==> config.mk <==
export PLATFORM = ihp-sg13g2
export DESIGN_NAME = sha2_pad
export DESIGN_NICKNAME = d
export VERILOG_FILES = /design/src/rtl/sha2_pad.sv
export SDC_FILE = /design/constraint.sdc
export NUM_CORES = 1
export LEC_CHECK = 0
export ABC_CLOCK_PERIOD_IN_PS = 1500
export BUFFER_PORTS_ARGS = -buffer_cell sg13g2_buf_4
export CAP_MARGIN = 40
export CORE_UTILIZATION = 27
export DETAILED_ROUTE_END_ITERATION = 8
export SLEW_MARGIN = 20
export SYNTH_ARGS = -nofsm -noshare
export SYNTH_HDL_FRONTEND = slang
export SYNTH_SLANG_ARGS = --single-unit
==> constraint.sdc <==
create_clock -name clk -period 1.5 [get_ports clk]
set_clock_uncertainty 0.15 [all_clocks]
set_input_delay 0.3 -clock clk [delete_from_list [all_inputs] [get_ports clk]]
set_output_delay 0.3 -clock clk [all_outputs]
set_load 0.1 [all_outputs]
==> src/rtl/sha2_pad.sv <==
// SHA-256 message padder: packs 32-bit words into 512-bit blocks and appends the 0x80 marker, zero fill and 64-bit length.
// Optional length cross-check is enabled by defining SHA2_PAD_LEN_CHK_EN.
module sha2_pad (
    input  logic         clk,
    input  logic         rst_n,
    input  logic         start_p,
    input  logic [63:0]  msg_len,
    input  logic         msg_vld,
    input  logic [31:0]  msg_dat,
    input  logic [3:0]   msg_be,
    input  logic         msg_lst,
    output logic         msg_rdy,
    output logic         blk_vld,
    output logic [511:0] blk_dat,
    output logic         blk_first,
    output logic         blk_last,
    input  logic         blk_rdy,
    output logic         busy,
    output logic         len_err
);

    typedef enum logic [1:0] {IDLE, FILL, PAD, OUT} state_t;

    state_t      state;
    logic [31:0] blk_buf [16];
    logic [4:0]  wptr;
    logic        pend80;
    logic        first_f;
    logic        last_f;
    logic        lst_seen;
    logic [63:0] len_q;
    logic        accept;
    logic [31:0] word_in;
    logic [4:0]  pad_ptr;

    assign msg_rdy   = (state == FILL);
    assign accept    = msg_rdy && msg_vld;
    assign busy      = (state != IDLE);
    assign blk_vld   = (state == OUT);
    assign blk_first = blk_vld && first_f;
    assign blk_last  = blk_vld && last_f;
    assign pad_ptr   = wptr + {4'b0, pend80};

    // Disabled bytes are zeroed; on a partial last word the first disabled byte carries the marker.
    always_comb begin
        word_in = msg_dat & {{8{msg_be[3]}}, {8{msg_be[2]}}, {8{msg_be[1]}}, {8{msg_be[0]}}};
        if (msg_lst) begin
            if (!msg_be[3])      word_in[31:24] = 8'h80;
            else if (!msg_be[2]) word_in[23:16] = 8'h80;
            else if (!msg_be[1]) word_in[15:8]  = 8'h80;
            else if (!msg_be[0]) word_in[7:0]   = 8'h80;
        end
    end

    always_comb begin
        blk_dat = '0;
        for (int i = 0; i < 16; i++) begin
            blk_dat[511 - 32*i -: 32] = blk_buf[i];
        end
    end

    always_ff @(posedge clk or negedge rst_n) begin
        if (!rst_n) begin
            state    <= IDLE;
            wptr     <= '0;
            pend80   <= 1'b0;
            first_f  <= 1'b0;
            last_f   <= 1'b0;
            lst_seen <= 1'b0;
            len_q    <= '0;
            for (int i = 0; i < 16; i++) blk_buf[i] <= '0;
        end else if (start_p) begin
            // A zero-length message has no words, so it jumps straight to padding.
            for (int i = 0; i < 16; i++) blk_buf[i] <= '0;
            wptr     <= '0;
            first_f  <= 1'b1;
            last_f   <= 1'b0;
            len_q    <= msg_len;
            pend80   <= (msg_len == 64'd0);
            lst_seen <= (msg_len == 64'd0);
            state    <= (msg_len == 64'd0) ? PAD : FILL;
        end else begin
            case (state)
                IDLE: ;
                FILL: begin
                    if (accept) begin
                        blk_buf[wptr[3:0]] <= word_in;
                        wptr <= wptr + 5'd1;
                        if (msg_lst) begin
                            lst_seen <= 1'b1;
                            pend80   <= (msg_be == 4'hF);
                        end
                        if (wptr == 5'd15)  state <= OUT;
                        else if (msg_lst)   state <= PAD;
                    end
                end
                PAD: begin
                    for (int i = 0; i < 16; i++) begin
                        if (pend80 && (5'(i) == wptr)) blk_buf[i] <= 32'h8000_0000;
                        else if (5'(i) >= pad_ptr)     blk_buf[i] <= 32'h0;
                    end
                    // The length only fits if two words remain after the marker.
                    if (pad_ptr <= 5'd14) begin
                        blk_buf[14] <= len_q[63:32];
                        blk_buf[15] <= len_q[31:0];
                        last_f      <= 1'b1;
                    end
                    wptr   <= pad_ptr;
                    pend80 <= 1'b0;
                    state  <= OUT;
                end
                OUT: begin
                    if (blk_rdy) begin
                        first_f <= 1'b0;
                        wptr    <= '0;
                        if (last_f)        state <= IDLE;
                        else if (lst_seen) state <= PAD;
                        else               state <= FILL;
                    end
                end
                default: state <= IDLE;
            endcase
        end
    end

`ifdef SHA2_PAD_LEN_CHK_EN
    logic [63:0] bit_cnt;
    logic [63:0] bit_add;
    logic [3:0]  byte_cnt;

    always_comb begin
        byte_cnt = {3'b0, msg_be[3]} + {3'b0, msg_be[2]} + {3'b0, msg_be[1]} + {3'b0, msg_be[0]};
        bit_add  = {57'b0, byte_cnt, 3'b0};
    end

    // Counts delivered bits and flags a mismatch against the declared length at the last word.
    always_ff @(posedge clk or negedge rst_n) begin
        if (!rst_n) begin
            bit_cnt <= '0;
            len_err <= 1'b0;
        end else if (start_p) begin
            bit_cnt <= '0;
            len_err <= 1'b0;
        end else if (accept) begin
            bit_cnt <= bit_cnt + bit_add;
            if (msg_lst && ((bit_cnt + bit_add) != len_q)) len_err <= 1'b1;
        end
    end
`else
    assign len_err = 1'b0;
`endif

endmodule

==> flow_summary.toml, run 1 <==
[sta]
min_period_ns = 1.60
finalHoldViolCount = 0
tightest_slew_ns = 0.417
max_freq_mhz = 624
hold_ws_ns = 0.0810
slew_viol_final = 0
slew_headroom = 0.834
setup_violations = 358
finalCritPeriodShare = 1.07
rsz0062_at_grt = "yes"
layout_setup_ws_ns = -0.104
finalSetupTns_ns = -13.15
drv_fanout = 1

[die]
start_util = 0.274
die_w_um = 460
num_rows = 111
tap-cell-count = 0
die_area_um2 = 211000
die_h_um = 460
pin_count = 624
core_area_um2 = 178000

[synthesis]
syn_area_per_cell_um2 = 19.9
ys_types = 38
netlist_area_um2 = 48700
syn_inst = 2441
ys_seq_area_frac = 0.591
yosysMostFrequentCell = "dfrbpq_1"
syn_nets = 2547
ys.flop_type = "dfrbpq_1"
yosys.area.top_type = "dfrbpq_1"
yosys_warnings = 1
synthTopCellsByArea = "dfrbpq_1 59%, mux2_1 8.9%, o21ai_1 4.6%, nor2_1 4.4%, a21o_1 4.3%"
ys_top_cells_by_count = "587 x dfrbpq_1, 295 x nor2_1, 264 x nand2_1, 245 x o21ai_1, 238 x mux2_1"
yosys.area.top_type_share = 0.591
ys_seq_elements = 587

[pwr]
p_leak_nw = 7340
total_power_mw = 43.3
vdd_drop_max_mv = 17.2
power_density_nw_per_um2 = 593

[detailed_routing]
vias_per_cell = 6.18
ant_nets = 0
drc = 0
wl_per_cell_um = 42.5
dr.pass1.iters = 5
drt_wl_total_um = 160000
drt_iter0_markers = 1631
vias = 23200

[setup_path]
cp-startpoint = "wptr[2]"
worstPathMaxFanout = 8
worstPathRequired_ns = 1.58
worstSetupPathType = "reg2reg"
start_kind = "register"
arrival_ns = 1.68
r2r-start = "wptr[2]"
endpoint_kind = "register"

[placement]
numPortBuffers = 622
routabilityCongestion = 0.571
placed_cells = 3489
pre_cts_slack_ns = -0.306
place_hpwl_um = 128000
postPlaceCellArea_um2 = 62800

[run_status]
violations = "max-fanout violations, negative setup slack"
status = "finished, violations left"

[clock_tree]
ctsHtreeMaxLevel = 4
cts_sinks = 587
clk_pin_slew_ns = 0.03
clkLatencyLatePin_ns = 0.35
cts_tree = "done"
clockBufferDepth = 3
cts-buffers-inserted = 91
clock-root-buffer = "buf_16"

[finish]
fillCellCount = 10300
multiInputGateArea_um2 = 16900
fin_area_um2 = 72900
area_growth_syn_to_layout_pct = 49.8
diodes = 0
layoutNonFillerInstCount = 3752
final_nets = 3852
fin_util = 0.410
drive_gt1_frac = 0.388
register_area_um2 = 28800

[grt]
grt_usage = 0.0950
grt_max_degree = 17
grt_pass1_vias = 23900
antenna_found_initial = 0
grt_pass1_wl_um = 219000
grt-ovfl-total = 0

[hold_path]
hold_class = "in2async"

[run]
cap_violations = 0
[per-layer routing]
layer   up-vias  wire length (µm)  global-route usage
Metal1    11300                 -                   -
Metal2    11200             82600               0.229
Metal3      668             71300               0.153
Metal4        4              5580             0.00362
Metal5        -                11                   0
[placed cells by master (no fill, tap or decap), types with 51 or more instances in the layout]
master         Yosys  final
nand2_2            8     77
mux2_1           238    238
nor2_2             6     84
buf_1             82    323
dfrbpq_1         587    580
dlygate4sd3_1      0     51
o21ai_1          245    245
buf_8             55    174
nor2_1           295    217
a21o_1           166    164
nand2_1          264    195
nand3_1           76     76
buf_16             7    177
buf_4             58    709
buf_2             77    151
[worst paths after layout]
path,end,slack [ns],cells past startpoint
max,blk_dat[280],-0.10,11
min,wptr[2],0.08,2
max reg2reg,blk_dat[280],-0.10,11
min reg2reg,blk_dat[313],0.13,2
max in group asynchronous,blk_dat[372],0.57,5
min in group clk,len_q[32],0.10,4
[kinds of logic after synthesis]
group / after synthesis / synth area share
compound gates: 486 / 0.105
buf+inv: 318 / 0.0815
flops: 587 / 0.591
mux: 238 / 0.0887
other cells: 1 / 0.000149
simple gates: 811 / 0.134
[registers in the layout, summed over array words and instances, names as in the netlist]
name and count:
wptr 5, pend80 1, lst_seen 1, state 2, blk_dat 512, first_f 1, last_f 1, len_q 64
[where the power goes]
group	internal [mW]	switching (mW)
combinational	3.44	3.44
sequential	21.7	0.202
clock	9.44	4.99
[final cells by class]
| cell class | count | share of cell area |
|---|---|---|
| clock buffers | 98 | 0.0607 |
| clock inverters | 1 | 0.0000995 |
| inverters | 39 | 0.00294 |
| multi-input cells | 1535 | 0.232 |
| flip-flops and latches | 587 | 0.395 |
| tie cells | 1 | 0.0000995 |
| repair buffers | 1491 | 0.310 |
[worst max-delay path, cell delays in order, from the launching register on]
cell and delay (ns):
dfrbpq_2 0.21, buf_8 0.10, buf_8 0.07, and4_1 0.16
nor2b_1 0.05, o21ai_1 0.15, buf_1 0.12, nand2_2 0.08
buf_2 0.10, buf_8 0.08, buf_16 0.08, mux2_1 0.13
[repair_timing]
item	in CTS	in global routing
endpoints found under the hold margin	48	7
hold buffers	48	7
resized for setup	211	234
setup buffers	81	51
endpoints found under the setup margin	500	516
pin swaps	50	50
No activity file was read; power rests on OpenSTA's default activity.
==> run 2, diff against run 1 <==
- SETUP_SLACK_MARGIN: not set -> 0.5
==> run 2 against run 1 <==
  * The run still ends with max-fanout violations, negative setup slack unresolved
  * Sequential cell count stayed put
  * First-iteration DRC count is 6.6% lower
  * Maximum frequency hardly changed
  * Critical path type unchanged
  * Critical endpoint is now blk_dat[287]
==> flow_summary.toml, run 2 (synthesis gave the netlist of run 1 again) <==
[die]
die_area_um2 = 211000
core_area_um2 = 178000
num_rows = 111
die_h_um = 460
pin_count = 624
start_util = 0.274
die_w_um = 460
tap-cell-count = 0

[setup_path]
worstRegToRegCells = 11
cpPeakStageDelay_ns = 0.18
r2r-start = "wptr[2]"
r2r_slack_ns = -0.11
worstSetupPathType = "reg2reg"
worstPathRequired_ns = 1.58
crit_path_cell_trace = "buf_2, buf_8, and4_1, nor2b_1, o21ai_1, buf_2, nand2_2, buf_16, buf_16, buf_8, mux2_1"
arrival_ns = 1.68
start_kind = "register"
cp_top_family = "buffers and inverters"
endpoint_kind = "register"
critPathSlowestCell = "dfrbpq_1"
crit_cells = 11
worstPathMaxFanout = 8
reg2reg_to = "blk_dat[287]"
critPathBufInv = 6

[grt]
antenna_found_initial = 0
grt_pass1_wl_um = 215000
grt_max_degree = 17
grt-ovfl-total = 0
grt_usage = 0.0933
grt_pass1_vias = 23600

[run_status]
status = "finished, violations left"
violations = "max-fanout violations, negative setup slack"

[sta]
setup_violations = 281
rsz0062_at_grt = "yes"
slew_headroom = 0.871
slew_viol_final = 0
tightest_slew_ns = 0.323
finalHoldViolCount = 0
min_period_ns = 1.61
finalCritPeriodShare = 1.07
drv_fanout = 1
max_freq_mhz = 623
layout_setup_ws_ns = -0.105

[clock_tree]
clk_pin_slew_ns = 0.03
clockBufferDepth = 3
ctsHtreeMaxLevel = 4
cts_sinks = 587
clock-root-buffer = "buf_16"
cts_tree = "done"
cts-buffers-inserted = 91
clkLatencyLatePin_ns = 0.35

[finish]
diodes = 0
fillCellCount = 10300
drive_gt1_frac = 0.384
fin_area_um2 = 72400
final_nets = 3818
layoutNonFillerInstCount = 3717
layout_common_cells = "687 x buf_4, 580 x dfrbpq_1, 344 x buf_1"
final_common_cell = "buf_4"
area_growth_syn_to_layout_pct = 48.9
largest_reg_flops = 512

[placement]
routabilityCongestion = 0.571
numPortBuffers = 622
place_hpwl_um = 126000
placed_cells = 3454
postPlaceCellArea_um2 = 63000

[pwr]
p_leak_nw = 7350
vdd_drop_max_mv = 20.6
power_density_nw_per_um2 = 592

[detailed_routing]
drt_iter0_markers = 1523
wl_metal2_um = 81900
drc = 0
ant_nets = 0
drt_wl_total_um = 157000
dr.pass1.iters = 4
metal3WireLength_um = 68100
vias = 23000
routed.top_layer = "Metal5"
vias_per_cell = 6.18
wl_per_cell_um = 42.1
metal4_length_um = 6690

[run]
cap_violations = 0

[hold_path]
min_to = "first_f"
hold_class = "in2reg"
hold_depth = 3
hold_start = "blk_rdy"
-- run 2: cell count changes in the layout (fill, tap and decap cells not counted), sizes merged --
cell,previous run,this run
buf,1534,1506
dlygate4sd3,51,49
dlygate4sd2,4,0
inv,40,39
-- run 2: worst max path at each step --
| stage | from | to | slack [ns] |
|---|---|---|---|
| floorplan | state[0] | blk_dat[130] | -0.20 |
| global placement | start_p | blk_dat[238] | -0.34 |
| detailed placement | wptr[2] | blk_dat[235] | -0.38 |
| CTS | state[0] | blk_first | -0.02 |
| global route | wptr[2] | blk_dat[274] | -0.16 |
| finish | wptr[2] | blk_dat[287] | -0.11 |
-- run 2: area by class of cell --
class | instances | area, µm² | share of cell area
sequential | 587 | 28800 | 0.397
timing repair buffer | 1457 | 22100 | 0.305
multi-input combinational | 1535 | 16900 | 0.233
clock buffer | 98 | 4450 | 0.0614
inverter | 39 | 218 | 0.00301
tie | 1 | 7.26 | 0.000100
-- run 2: worst min-delay path, cell delays in order --
cell	delay [ns]
buf_4	0.06
nand2_1	0.04
a21o_1	0.10
-- run 2: through the flow --
step           TNS, ns  hold slack (ns)  utilization  total power, mW  worst slack, ns
2_1_floorplan   -27.01            0.120            -             25.5           -0.200
3_3_place_gp    -63.50            0.124        0.354             27.4           -0.345
3_5_place_dp    -82.36            0.128        0.354             27.4           -0.376
4_1_cts         -0.373          -0.0355        0.401             42.7          -0.0203
5_1_grt         -39.86        -0.000223        0.407             44.0           -0.164
6_report         -9.59           0.0621        0.407             42.9           -0.105
-- run 2: repair_timing --
| item | 4_1_cts | 5_1_grt |
|---|---|---|
| cloned | 0 | 0 |
| gates resized for setup | 241 | 86 |
| endpoints found under the setup margin | 1077 | 1088 |
| pin swaps | 103 | 31 |
| hold buffers | 45 | 4 |
| endpoints found under the hold margin | 47 | 5 |
| setup buffers | 91 | 25 |
-- run 2: layer usage --
metal,vias to the layer above,GRT usage
Metal3,714,0.147
Metal5,-,0
Metal4,6,0.00537
Metal2,11000,0.228
Metal1,11200,-
-- run 2: report_power, final --
group          internal, mW  switching, mW
Combinational          3.20           3.33
Clock                  9.48           4.95
Sequential             21.7          0.211
Total                  34.4           8.49
==> run 3, diff against run 2 <==
- ABC_CLOCK_PERIOD_IN_PS: 1500 -> 1890
- PLACE_DENSITY: not set -> 0.54
- clock period: 1.5 -> 1.89 ns (I/O delays scaled with it)
==> run 3 against run 2 <==
  * The flow finishes with violations (max-fanout violations)
  * Total power shrank 23%
  * Clock power decreased by 21%
  * Sequential share of layout area up 3.6 points
  * Combinational power is 35% lower
  * Count of clock-buffer cells in the layout down 1
  * First-iteration DRC count shrank 16%
  * Global-route usage grew 0.070 points
  * Non-clock buffer count fell by 199
  * Hold slack better by 0.017 ns
  * Worst setup slack gained 0.33 ns
  * Utilization fell by 3.4 points
  * Largest cell class unchanged
==> flow_summary.toml, run 3 (synthesis gave the netlist of run 1 again) <==
[die]
core_area_um2 = 178000
num_rows = 111
die_h_um = 460
die_w_um = 460
tap-cell-count = 0
pin_count = 624
die_area_um2 = 211000
start_util = 0.274

[clock_tree]
cts_sinks = 587
cts_tree = "done"
ctsHtreeMaxLevel = 4
cts-buffers-inserted = 91
clockBufferDepth = 3
clock-root-buffer = "buf_16"
clkLatencyLatePin_ns = 0.35
clk_pin_slew_ns = 0.02

[sta]
finalHoldViolCount = 0
slew_headroom = 0.817
rsz0062_at_grt = "yes"
drv_fanout = 1
slew_viol_final = 0
min_period_ns = 1.67
hold_ws_ns = 0.0786
finalCritPeriodShare = 0.883
max_freq_mhz = 599
layout_setup_ws_ns = 0.221
setup_violations = 0
tightest_slew_ns = 0.458

[pwr]
power.share.clock = 0.345
vdd_drop_max_mv = 11.0
total_power_mw = 33.1
p_comb_frac = 0.128
power_density_nw_per_um2 = 497
power.switching_fraction = 0.199
p_leak_nw = 7520
power.internal_mw = 26.5
power_switching_mw = 6.59
pwr-share-seq = 0.527

[grt]
grt-ovfl-total = 0
grt_pass1_vias = 22800
grt_pass1_wl_um = 214000
antenna_found_initial = 0
grt_max_degree = 17
grt_usage = 0.0940

[placement]
numPortBuffers = 622
pre_cts_slack_ns = -0.188
postPlaceCellArea_um2 = 59300
routabilityCongestion = 0.566
place_hpwl_um = 128000

[detailed_routing]
ant_nets = 0
metal3WireLength_um = 72800
wl_metal2_um = 81300
vias = 21900
drc = 0
dr.pass1.iters = 5
vias_per_cell = 6.23
metal4_length_um = 3720
drt_iter0_markers = 1283
wl_per_cell_um = 44.8
drt_wl_total_um = 158000

[finish]
register_area_um2 = 28800
area_growth_syn_to_layout_pct = 36.6
drive_gt1_frac = 0.328
multiInputGateArea_um2 = 16500
largest_reg_flops = 512
final_common_cell = "buf_4"
fin_area_um2 = 66500
final_nets = 3619
diodes = 0
fillCellCount = 11000
layout_common_cells = "683 x buf_4, 580 x dfrbpq_1, 299 x buf_1"
fin_util = 0.374

[setup_path]
endpoint_kind = "register"
critPathBufInv = 2
worstPathRequired_ns = 1.97
r2r_slack_ns = 0.22
critPathSlowestCell = "dfrbpq_1"
arrival_ns = 1.75
worstSetupPathType = "reg2reg"
r2r-start = "wptr[3]"
cpPeakStageDelay_ns = 0.24
start_kind = "register"
crit_path_cell_trace = "and3_2, mux2_1, a221oi_1, buf_8, buf_1, nor3_2, a21o_1"
worstRegToRegCells = 7
cp_top_family = "buffers and inverters"
reg2reg_to = "blk_dat[74]"
worstPathMaxFanout = 8

[run_status]
violations = "max-fanout violations"
status = "finished, violations left"

[run]
cap_violations = 0

[hold_path]
hold_class = "in2reg"
hold_depth = 3
min_to = "len_q[42]"
hold_start = "msg_len[42]"
-- run 3: final cells by class --
| type | instances | area share |
|---|---|---|
| clock buffers | 97 | 0.0662 |
| clock inverters | 2 | 0.000246 |
| inverters | 39 | 0.00322 |
| multi-input cells | 1535 | 0.248 |
| flip-flops and latches | 587 | 0.433 |
| tie cells | 1 | 0.000109 |
| repair buffers | 1258 | 0.250 |
-- run 3: worst min-delay path, stage by stage --
cell and delay, ns:
buf_4 0.07, inv_1 0.04, o21ai_1 0.05
-- run 3: power by group through the flow --
stage,Combinational [mW],Clock (mW),Sequential (mW)
floorplan,1.99,0,18.2
global placement,3.71,0,17.5
detailed placement,3.72,0,17.5
CTS,3.95,11.5,17.4
global route,4.49,11.9,17.4
finish,4.24,11.4,17.4
-- run 3: per-layer routing --
metal   part of all wire  global-route usage  vias up
Metal5          0.000025                   0        -
Metal4             0.024            0.000862        2
Metal3              0.46               0.157      448
Metal2              0.52               0.223    10600
Metal1                 -                   -    10800
-- run 3: repair_timing --
item,CTS,global route
hold buffers,20,33
gates resized for setup,79,106
endpoints found under the hold margin,20,33
pin swaps,13,19
setup buffers,40,43
endpoints found under the setup margin,543,714
-- run 3: worst max-delay path by stage --
stage | from | to | slack [ns] | cells after the start
2_1_floorplan | state[0] | blk_dat[130] | 0.19 | 9
3_3_place_gp | msg_lst | blk_dat[71] | -0.19 | 8
3_5_place_dp | msg_lst | blk_dat[71] | -0.19 | 8
4_1_cts | state[1] | blk_last | 0.17 | 6
5_1_grt | state[1] | blk_last | 0.1 | 6
6_report | wptr[3] | blk_dat[74] | 0.22 | 7
-- run 3: per-stage QoR --
| step | TNS [ns] | cells |
|---|---|---|
| after floorplan | 0 | 2441 |
| after detailed placement | -2.55 | 3284 |
| final | 0 | 3519 |
| after global placement | -2.34 | 3283 |
| after CTS | 0 | 3443 |
| after global routing | 0 | 3519 |
